### src/rtl/crc_pkg.sv
// Shared definitions for the CRC stream block: FSM states, mode constants
// and the bitwise MSB-first CRC byte update.
package crc_pkg;

  typedef enum logic {
    S_DATA   = 1'b0,
    S_APPEND = 1'b1
  } state_e;

  localparam int MODE_GEN = 0;
  localparam int MODE_CHK = 1;

  // Width-generic on a 32-bit carrier; bits above 'width' are kept at zero.
  function automatic logic [31:0] crc_step(input logic [31:0] crc,
                                           input logic [7:0]  data,
                                           input logic [31:0] poly,
                                           input int unsigned width);
    logic [31:0] c;
    logic [31:0] top;
    logic [31:0] mask;
    mask = (width >= 32) ? 32'hFFFF_FFFF : ((32'd1 << width) - 32'd1);
    top  = 32'd1 << (width - 1);
    c    = crc ^ (32'(data) << (width - 8));
    for (int i = 0; i < 8; i++) begin
      if ((c & top) != 32'd0) c = ((c << 1) ^ poly) & mask;
      else                    c = (c << 1) & mask;
    end
    return c;
  endfunction

endpackage

### src/rtl/crc_step_comb.sv
// Combinational one-byte CRC update; thin wrapper around crc_pkg::crc_step.
module crc_step_comb
  import crc_pkg::*;
#(
  parameter int               CRC_W = 8,
  parameter logic [CRC_W-1:0] POLY  = CRC_W'(8'h07)
) (
  input  logic [CRC_W-1:0] crc,
  input  logic [7:0]       data,
  output logic [CRC_W-1:0] nxt
);

  assign nxt = CRC_W'(crc_step(32'(crc), data, 32'(POLY), CRC_W));

endmodule

### src/rtl/crc_stream.sv
// Byte-stream CRC generator (MODE=0, appends CRC) or checker (MODE=1).
// Optional statistics counters are built when CRC_STREAM_STATS_EN is defined.
module crc_stream
  import crc_pkg::*;
#(
  parameter int               CRC_W   = 8,
  parameter logic [CRC_W-1:0] POLY    = CRC_W'(8'h07),
  parameter logic [CRC_W-1:0] INIT    = '1,
  parameter logic [CRC_W-1:0] XOROUT  = '0,
  parameter int               MODE    = MODE_GEN,
  parameter logic [CRC_W-1:0] RESIDUE = '0
) (
  input  logic        i_clk,
  input  logic        i_arst_n,
  input  logic        i_clr,
  input  logic [7:0]  i_data,
  input  logic        i_valid,
  input  logic        i_last,
  output logic        o_ready,
  output logic [7:0]  o_data,
  output logic        o_valid,
  output logic        o_last,
  input  logic        i_ready,
  output logic        o_chk_valid,
  output logic        o_chk_err,
  output logic [15:0] o_frame_cnt,
  output logic [15:0] o_err_cnt
);

  localparam int NBYTES = CRC_W / 8;

  // Handshake: a beat moves on either side only in a cycle where its valid
  // and the matching ready are both high at the rising edge of i_clk.
  state_e           state;
  logic [CRC_W-1:0] crc;
  logic [CRC_W-1:0] crc_nxt;
  logic [CRC_W-1:0] shreg;
  logic [1:0]       cnt;
  logic             tail;
  logic             accept;
  logic             out_fire;

  crc_step_comb #(.CRC_W(CRC_W), .POLY(POLY)) u_step (
    .crc  (crc),
    .data (i_data),
    .nxt  (crc_nxt)
  );

  assign o_ready  = (state == S_DATA) && (!o_valid || i_ready);
  assign accept   = i_valid && o_ready;
  assign out_fire = o_valid && i_ready;

  always_ff @(posedge i_clk or negedge i_arst_n) begin
    if (!i_arst_n) begin
      state       <= S_DATA;
      crc         <= INIT;
      shreg       <= '0;
      cnt         <= 2'd0;
      tail        <= 1'b0;
      o_data      <= 8'h00;
      o_valid     <= 1'b0;
      o_last      <= 1'b0;
      o_chk_valid <= 1'b0;
      o_chk_err   <= 1'b0;
    end else if (i_clr) begin
      state       <= S_DATA;
      crc         <= INIT;
      tail        <= 1'b0;
      o_valid     <= 1'b0;
      o_chk_valid <= 1'b0;
    end else begin
      o_chk_valid <= 1'b0;
      case (state)
        S_DATA: begin
          if (out_fire) o_valid <= 1'b0;
          if (accept) begin
            o_data  <= i_data;
            o_valid <= 1'b1;
            o_last  <= (MODE == MODE_CHK) && i_last;
            if (!i_last) begin
              crc <= crc_nxt;
            end else begin
              crc <= INIT;
              if (MODE == MODE_GEN) begin
                shreg <= crc_nxt ^ XOROUT;
                cnt   <= 2'(NBYTES - 1);
                tail  <= 1'b0;
                state <= S_APPEND;
              end else begin
                o_chk_valid <= 1'b1;
                o_chk_err   <= (crc_nxt != RESIDUE);
              end
            end
          end
        end
        S_APPEND: begin
          // 'tail' means the final CRC byte is loaded and waiting for its handshake.
          if (tail) begin
            if (out_fire) begin
              o_valid <= 1'b0;
              tail    <= 1'b0;
              state   <= S_DATA;
            end
          end else if (!o_valid || i_ready) begin
            o_data  <= shreg[CRC_W-1 -: 8];
            o_valid <= 1'b1;
            o_last  <= (cnt == 2'd0);
            shreg   <= shreg << 8;
            if (cnt == 2'd0) tail <= 1'b1;
            else             cnt  <= cnt - 2'd1;
          end
        end
      endcase
    end
  end

`ifdef CRC_STREAM_STATS_EN
  logic        frame_done;
  logic        err_done;
  logic [15:0] frame_cnt;
  logic [15:0] err_cnt;

  assign frame_done = (MODE == MODE_GEN) ? (state == S_APPEND && tail && out_fire && !i_clr)
                                         : o_chk_valid;
  assign err_done   = o_chk_valid && o_chk_err;

  always_ff @(posedge i_clk or negedge i_arst_n) begin
    if (!i_arst_n) begin
      frame_cnt <= 16'h0000;
      err_cnt   <= 16'h0000;
    end else begin
      if (frame_done && frame_cnt != 16'hFFFF) frame_cnt <= frame_cnt + 16'd1;
      if (err_done && err_cnt != 16'hFFFF)     err_cnt   <= err_cnt + 16'd1;
    end
  end

  assign o_frame_cnt = frame_cnt;
  assign o_err_cnt   = err_cnt;
`else
  assign o_frame_cnt = 16'h0000;
  assign o_err_cnt   = 16'h0000;
`endif

endmodule

### config.mk
export PLATFORM = ihp-sg13g2
export DESIGN_NAME = crc_stream
export DESIGN_NICKNAME = d
export VERILOG_FILES = /design/src/rtl/crc_pkg.sv /design/src/rtl/crc_step_comb.sv /design/src/rtl/crc_stream.sv
export SDC_FILE = /design/constraint.sdc
export NUM_CORES = 1
export LEC_CHECK = 0
export BUFFER_PORTS_ARGS = -buffer_cell sg13g2_buf_2
export CORE_UTILIZATION = 56
export DETAILED_ROUTE_END_ITERATION = 10
export PLACE_DENSITY = 0.88
export SYNTH_ARGS = -nofsm -noshare
export SYNTH_HDL_FRONTEND = slang
export SYNTH_SLANG_ARGS = --single-unit
### constraint.sdc
create_clock -name i_clk -period 1.95 [get_ports i_clk]
set_input_delay 0.39 -clock i_clk [delete_from_list [all_inputs] [get_ports i_clk]]
set_output_delay 0.39 -clock i_clk [all_outputs]
set_load 0.005 [all_outputs]
# ---- After elaboration in Yosys (flattened, before gate mapping)
# Index checks and enable logic that the tools add are counted.
# Widths: inputs -> output; s select.
dict set report word_totals {
  mem_count 0
  out_inout_bits 45
  ff_bits 30
  elab_cells 91
  mem_bits_rw 0
  romBits 0
  latchBits 0
}
dict set report classes {
  n_mul 0
  div_mod_pow 0
  reduce_logical 12
  mux 50
  n_lt_le_gt_ge 0
  n_eq_ne 9
  shift 0
  bitwise 11
  n_addsub 1
}
# operator n
set ops {}
lappend ops {{$mux 8} 11}
lappend ops {{$pmux 8 s2} 2}
lappend ops {{$mux 3} 8}
lappend ops {{$not 3->3} 8}
lappend ops {{$mux 1} 19}
lappend ops {{$mux 2} 5}
lappend ops {{$ne 2x2->1 const B} 5}
lappend ops {{$pmux 1 s2} 4}
lappend ops {{$xor 8x8->8} 1}
lappend ops {{$ne 3x3->1 const B} 2}
lappend ops {{$reduce_and 6->1} 1}
lappend ops {{$reduce_and 5->1} 1}
lappend ops {{$ne 4x2->1 const B} 1}
lappend ops {{$pmux 2 s2} 1}
lappend ops {{$reduce_and 2->1} 2}
lappend ops {{$reduce_and 4->1} 1}
lappend ops {{$logic_and 1x1->1} 3}
lappend ops {{$logic_not 2->1} 1}
lappend ops {{$ne 2x1->1 const B} 1}
lappend ops {{$not 1->1} 2}
lappend ops {{$reduce_bool 2->1} 1}
lappend ops {{$sub 2x1->2 const B} 1}
lappend ops {{$logic_not 1->1} 1}
lappend ops {{$logic_or 1x1->1} 1}

# ---- Depth between registers and ports, before layout
# Gate-level depths: netlist of the first run.
dict set report logic_depth {
  depth_word 21
  depth_mapped 8
  depth_no_buf 5
}

# ---- Modules after synthesis
# A second synthesis of the first run with hierarchy kept.
dict set report hier_totals {
  hier_cells 209
  area_unflattened_um2 3162.2
}
# mod area_per_inst_um2 n_inst cells_each
set by_module_without_submodules {}
lappend by_module_without_submodules {crc_stream 2857.4 1 188}
lappend by_module_without_submodules {crc_step_comb 304.8 1 21}

# ---- Worst setup path after synthesis of the first run
# No wires, ideal clock.
dict set report synth_path {
  kind {input -> register}
  from {input port i_data[1]}
  to {register crc[2]}
  cell_stages 5
  arrival_ps 1105
  path_slack_ps 713
  n_path_buf 0
  setup_time_ps 132
  path_cell_list {xnor2_1 -> xnor2_1 -> xnor2_1 -> or4_1 -> nand4_1}
}
dict set report synth_between {
  elab_chain_cells 10
}
# element line
set synth_rtl {}
lappend synth_rtl {{from (decl)} crc_stream.sv:16} ;# input logic [7:0] i_data,
lappend synth_rtl {{$xor 8x8->8 (*)} crc_pkg.sv:23} ;# c = crc ^ (32'(data) << (width - 8));
lappend synth_rtl {{$not 3->3 (no line)} --}
lappend synth_rtl {{$mux 3 (*) (2 in a row)} crc_pkg.sv:25} ;# if ((c & top) != 32'd0) c = ((c << 1) ^ poly) & mask;
lappend synth_rtl {{$not 3->3 (no line)} --}
lappend synth_rtl {{$mux 3 (*)} crc_pkg.sv:25}
lappend synth_rtl {{$mux 8 (*)} crc_stream.sv:80} ;# if (!i_last) begin
lappend synth_rtl {{$mux 8 (*)} crc_stream.sv:76} ;# if (accept) begin
lappend synth_rtl {{$mux 8 (*)} crc_stream.sv:73} ;# case (state)
lappend synth_rtl {{$mux 8 (*)} crc_stream.sv:65} ;# end else if (i_clr) begin
lappend synth_rtl {{to (signal assigned)} crc_stream.sv:81} ;# crc <= crc_nxt;
lappend synth_rtl {{to (decl)} crc_stream.sv:35} ;# logic [CRC_W-1:0] crc;
# Mark *: on every way between the ends. The rest lies on a longest branch, timed or not. The select of a mux whose other input is x is not followed.
# A chain may end at the register's enable or synchronous reset.

# ---- Final worst setup path of the first run
dict set report layout_path {
  from {register state}
  to {register crc[2]}
}
dict set report layout_between {
  elab_chain_cells 5
  word_cells_on_any_way 6
}
# element line
set layout_rtl {}
lappend layout_rtl {{from (decl)} crc_stream.sv:34} ;# state_e state;
lappend layout_rtl {{from (signal assigned)} crc_stream.sv:55} ;# state <= S_DATA;
lappend layout_rtl {{from (signal assigned)} crc_stream.sv:66} ;# state <= S_DATA;
lappend layout_rtl {{from (signal assigned)} crc_stream.sv:88} ;# state <= S_APPEND;
lappend layout_rtl {{$not 1->1} --}
lappend layout_rtl {{$logic_and 1x1->1} crc_stream.sv:49} ;# assign o_ready = (state == S_DATA) && (!o_valid || i_ready);
lappend layout_rtl {{$logic_and 1x1->1} crc_stream.sv:50} ;# assign accept = i_valid && o_ready;
lappend layout_rtl {{$reduce_bool 2->1 (no line)} --}
lappend layout_rtl {{$reduce_and 2->1 (no line) (*)} --}
# Mark *: on every way between the ends. The rest lies on a longest branch, timed or not.

==> flow_metrics.py, run 1 <==
metrics = {
    "outcome": {
        "status": "complete, no violations",
    },
    "clocking": {
        "clock-root-buffer": "buf_4",
        "cts_hold_buf": 0,
        "insertion_delay_ps": 220,
        "numCtsBuffers": 9,
        "cts_htree_levels": 3,
        "cts_tree": "done",
        "cts_setup_buffers": 0,
        "cts.sinks": 30,
        "clockBufferDepth": 2,
        "clk_pin_slew_ps": 30,
        "cts_resized": 0,
    },
    "drt": {
        "wl_mm": 5.782,
        "wl_per_cell_microns": 23.13,
        "ant_nets": 0,
        "drtPass1Iterations": 4,
        "vias": 1398,
        "drc": 0,
        "first_iter_violations": 88,
        "viasPerCell": 5.592,
    },
    "timing": {
        "maxSlewViolCount": 0,
        "min_period_over_period": 0.6536,
        "worst_pin_slew_ps": 387.7,
        "drv_fanout": 0,
        "rsz0062_at_grt": "false",
        "setup_ws_ps": 675.5,
        "hold_viol": 0,
        "setup_violations": 0,
        "relSlewSlack": 0.8454,
        "layout_min_cycle_time_ps": 1275,
        "fin_setup_tns_ps": 0,
        "skew_ps": 2.963,
        "fmax_mhz": 784.6,
    },
    "worst_setup_path": {
        "crit_required_ps": 2050,
        "worst-r2r-setup-slack_ps": 680,
        "criticalPathCategory": "reg -> reg",
        "rr_startpoint": "state",
        "crit_path_start_kind": "flop",
        "critPathArrivalTime_ps": 1370,
        "end_kind": "flop",
        "r2r_cells": 6,
        "crit_fanout": 8,
        "r2r_end": "crc[2]",
    },
    "floorplanning": {
        "start_util": 0.5868,
        "rows": 19,
        "core_sq_um": 5309,
        "die_y_microns": 109.6,
        "n_tap_cell": 0,
        "die_area_sq_um": 12010,
        "die_w_microns": 109.6,
        "io_pins": 59,
    },
    "yosys": {
        "yosys.area.top_type": "dfrbpq_1",
        "synth.distinct_cells": 24,
        "syn_avg_cell_area_sq_um": 14.76,
        "yosysTopAreaCellShare": 0.4718,
        "netlist_instances": 211,
        "yosysSeqAreaShare": 0.4718,
        "synthTopCellsByArea": "dfrbpq_1 (47%), xnor2_1 (9.8%), nand2_1 (9.6%)",
        "ys_ff_latch": 30,
        "yosys_warnings": 1,
        "syn_area_sq_um": 3115,
        "synthFlopType": "dfrbpq_1",
    },
    "global_route": {
        "track_usage": 0.06971,
        "grt_overflow_total": 0,
        "antenna_found_initial": 0,
        "grt_pass1_wl_mm": 9.172,
        "grt_max_degree": 9,
        "grt_pass1_vias": 1465,
    },
    "placement": {
        "dp.cells": 239,
        "place.gp.congestion": 0.5206,
        "io_buffers": 24,
        "post-place-ws_ps": 495.0,
        "dp_hpwl_mm": 4.674,
    },
    "final_layout": {
        "syn2layout_area_growth_pct": 12.23,
        "mostFrequentLayoutCell": "nand2_1",
        "antenna_cells": 0,
        "layout_common_cells": "nand2_1 (41), tielo (34), dfrbpq_1 (30)",
        "drive_above_1_share": 0.1360,
        "register_area_sq_um": 1470,
        "finalNonFillerCells": 250,
        "final_nets": 264,
        "multi_input_area_sq_um": 1314,
        "nFillCells": 265,
        "utilization": 0.6586,
    },
    "worst_hold_path": {
        "min_path_cells": 2,
        "hold_path.class": "reg -> reg",
        "worstHoldEndpoint": "o_data[2]",
        "hp-start": "o_data[2]",
    },
    "power": {
        "vdd_drop_max_v": 0.004082,
        "power_leakage_nw": 131.0,
        "p_per_area_nw_per_um2": 477.3,
    },
    "flow_run": {
        "drv_cap": 0,
    },
}
==> registers in the layout, indices dropped and copies added, names as in the netlist <==
name,flops
cnt,2
crc,8
o_data,8
o_last,1
o_valid,1
shreg,8
state,1
tail,1
==> stage by stage <==
step                hold slack, ps  cell area (sq um)  power, mW
finish                       284.5               3496      1.669
global route                 304.8               3496      1.751
CTS                          287.2               3496      1.675
detailed placement           274.6               3355      1.361
global placement             271.5               3355      1.349
floorplan                    259.3               3355      1.260
==> metal layers <==
layer,track usage,part of all wire,wire length [microns],vias to the layer above
Metal3,0.1001,0.45,2587,39
Metal4,0.005217,0.032,184,0
Metal5,0,0,0,-
Metal2,0.1858,0.52,3010,631
Metal1,-,-,-,728
==> cell usage after synthesis (4+ instances only) <==
cell type  instances
o21ai_1           20
inv_1              5
a21oi_1           13
buf_2              4
nand2_1           41
nor4_1             5
dfrbpq_1          30
buf_1             36
and2_1             8
xnor2_1           21
nor2_1             4
==> power by group <==
part,internal (mW),switching [mW]
registers,1.01,0.0472
logic,0.128,0.174
clock network,0.171,0.139
total,1.31,0.360
==> worst max-delay path, cell delays in order (launching register included) <==
cell and delay, ps:
dfrbpq_1 180, buf_1 150, nor2_2 110, nand4_1 320
nor4_1 240, nor4_1 100, nand4_1 60
==> worst max-delay path by stage <==
stage | startpoint | to
floorplan | i_data[1] | crc[2]
global placement | i_data[1] | crc[2]
detailed placement | i_data[1] | crc[2]
CTS | i_data[1] | crc[2]
global route | crc[1] | crc[2]
finish | state | crc[2]
==> logic make-up (layout without fill, tap and decap cells) <==
kind of cell	Yosys count	after routing	synth area share
simple gates	74	74	0.1974
buf+inv	45	51	0.1043
compound gates	37	37	0.1124
flops	30	30	0.4718
xor+xnor	24	24	0.1118
other cells	1	34	0.002330
==> layout make-up <==
type                    count  share of cell area
flip-flops and latches     30              0.4203
multi-input cells         135              0.3757
repair buffers             35             0.08511
tie cells                  34             0.07058
clock buffers               9             0.03736
inverters                   5            0.007784
clock inverters             2            0.003114
Power figures use the tool's default switching activity.
==> run 2, diff against run 1 <==
- CORE_UTILIZATION: 56 -> 47
- PLACE_DENSITY: 0.88 -> 0.78
- clock period: 1.95 -> 1.1 ns (I/O delays scaled with it)
==> run 2 against run 1 <==
Compared with the run above:
- the flow now finishes with violations (negative setup slack)
- die area is 13% higher
- highest routed layer unchanged
- sequential cell count unchanged
- combinational power increased by 99%
- non-clock buffer count grew 21
- critical endpoint unchanged
- via count up 4.5%
- largest cell class unchanged
- largest power group unchanged
==> flow_metrics.py, run 2 (synthesis results as in run 1) <==
metrics = {
    "flow_run": {
        "drv_cap": 0,
    },
    "worst_setup_path": {
        "end_kind": "flop",
        "crit_fanout": 2,
        "crit_required_ps": 1170,
        "path_delay_family": "simple AND/OR/NAND/NOR gates",
        "path_depth": 6,
        "rr_startpoint": "crc[0]",
        "crit_path_cell_trace": "xnor2_1, xnor2_1, buf_1, nor4_1, nor4_1, nand4_1",
        "criticalPathCategory": "reg -> reg",
        "r2r_cells": 6,
        "r2r_end": "crc[2]",
        "max_stage_delay_ps": 200,
        "slowest_stage": "dfrbpq_1",
        "cp_num_buf_inv": 1,
        "worst-r2r-setup-slack_ps": -20,
        "crit_path_start_kind": "flop",
        "critPathArrivalTime_ps": 1190,
    },
    "final_layout": {
        "final_cell_area_sq_um": 3714,
        "mostFrequentLayoutCell": "nand2_1",
        "drive_above_1_share": 0.1771,
        "biggestRegsByFlops": "crc: 8 flops, o_data: 8 flops, shreg: 8 flops",
        "finalNonFillerCells": 271,
        "syn2layout_area_growth_pct": 19.22,
        "final_nets": 285,
        "layout_common_cells": "nand2_1 (41), tielo (34), buf_2 (31)",
        "nFillCells": 357,
        "utilization": 0.5768,
        "antenna_cells": 0,
    },
    "drt": {
        "drc": 0,
        "drtPass1Iterations": 4,
        "wl_mm": 6.058,
        "first_iter_violations": 98,
        "viasPerCell": 5.391,
        "vias": 1461,
        "ant_nets": 0,
        "wl_per_cell_microns": 22.35,
    },
    "power": {
        "seqPwrFrac": 0.618,
        "vdd_drop_max_v": 0.003712,
        "p_switching_mw": 0.6644,
        "combPwrFrac": 0.198,
        "p_per_area_nw_per_um2": 816.9,
        "power_leakage_nw": 190.1,
        "pwr-share-clk": 0.184,
        "p_sw_frac": 0.2190,
        "intPower_mw": 2.369,
    },
    "placement": {
        "placed_cell_area_sq_um": 3518,
        "place.gp.congestion": 0.4903,
        "dp_hpwl_mm": 4.827,
        "io_buffers": 24,
        "dp.cells": 255,
    },
    "floorplanning": {
        "rows": 21,
        "core_sq_um": 6439,
        "io_pins": 59,
        "die_area_sq_um": 13550,
        "start_util": 0.4838,
        "die_y_microns": 116.4,
        "n_tap_cell": 0,
        "die_w_microns": 116.4,
    },
    "timing": {
        "drv_fanout": 0,
        "setup_ws_ps": -20.59,
        "hold_ws_ps": 152.1,
        "hold_viol": 0,
        "relSlewSlack": 0.9025,
        "rsz0062_at_grt": "true",
        "layout_min_cycle_time_ps": 1121,
        "min_period_over_period": 1.019,
        "worst_pin_slew_ps": 244.5,
        "maxSlewViolCount": 0,
        "setup_violations": 1,
        "skew_ps": 3.137,
        "fmax_mhz": 892.4,
    },
    "clocking": {
        "clk_pin_slew_ps": 40,
        "clock-root-buffer": "buf_4",
        "cts.sinks": 30,
        "clockBufferDepth": 2,
        "cts_tree": "done",
        "cts_htree_levels": 3,
        "insertion_delay_ps": 220,
        "numCtsBuffers": 9,
    },
    "worst_hold_path": {
        "hp-start": "i_clr",
        "hold_path.class": "in -> reg",
        "min_path_cells": 2,
        "worstHoldEndpoint": "o_valid",
    },
    "global_route": {
        "grt_overflow_total": 0,
        "antenna_found_initial": 0,
        "track_usage": 0.06562,
        "grt_max_degree": 9,
        "grt_pass1_wl_mm": 9.799,
        "grt_pass1_vias": 1579,
    },
    "outcome": {
        "violations": "negative setup slack",
        "status": "finished, violations left",
    },
}
run 2: cell types whose count changed in the layout (fill, tap and decap cells not counted), moves of 2 or more:
cell      change
dfrbpq_1      -2
buf_2         +7
dfrbpq_2      +2
buf_8         +2
buf_1        +11
run 2: through the flow:
step	setup TNS, ps	worst slack, ps	power, mW
floorplan	0	32.83	2.234
global placement	-24.87	-17.33	2.434
detailed placement	-119.1	-74.21	2.452
CTS	0	20.92	3.031
global route	-167.2	-85.56	3.204
finish	-20.59	-20.59	3.034
run 2: how the worst max path moves through the flow:
| stage | startpoint | to | slack [ps] |
|---|---|---|---|
| global placement | i_data[1] | crc[2] | -20 |
| CTS | crc[1] | crc[2] | 20 |
| finish | crc[0] | crc[2] | -20 |
| floorplan | i_data[1] | crc[2] | 30 |
| global route | crc[1] | shreg[2] | -90 |
| detailed placement | i_data[1] | crc[2] | -70 |
run 2: layout make-up:
type                    instances  area (sq um)  area share
clock buffers                   9         130.6     0.03517
clock inverters                 2         10.89    0.002931
inverters                       5         27.22    0.007328
multi-input cells             135          1323      0.3561
flip-flops and latches         30          1473      0.3967
tie cells                      34         246.8     0.06644
repair buffers                 56         502.6      0.1353
run 2: power by group through the flow:
stage               clock network (mW)  registers (mW)  logic [mW]
finish                           0.558            1.87       0.601
global placement                     0            1.88       0.551
detailed placement                   0            1.89       0.562
floorplan                            0            1.87       0.365
global route                     0.632            1.89       0.679
CTS                              0.578            1.87       0.580
run 2: repair_timing:
item                                    CTS  global route
setup buffers                             2             4
pin swaps                                 2             8
endpoints found under the setup margin    1            10
gates resized for setup                   1             6
hold buffers                              0             0
run 2: per-layer routing:
metal / global-route usage / vias to the layer above / wire [microns]
Metal5: 0 / - / 0
Metal4: 0 / 0 / 97
Metal3: 0.09909 / 33 / 2609
Metal2: 0.1733 / 658 / 3351
Metal1: - / 770 / -
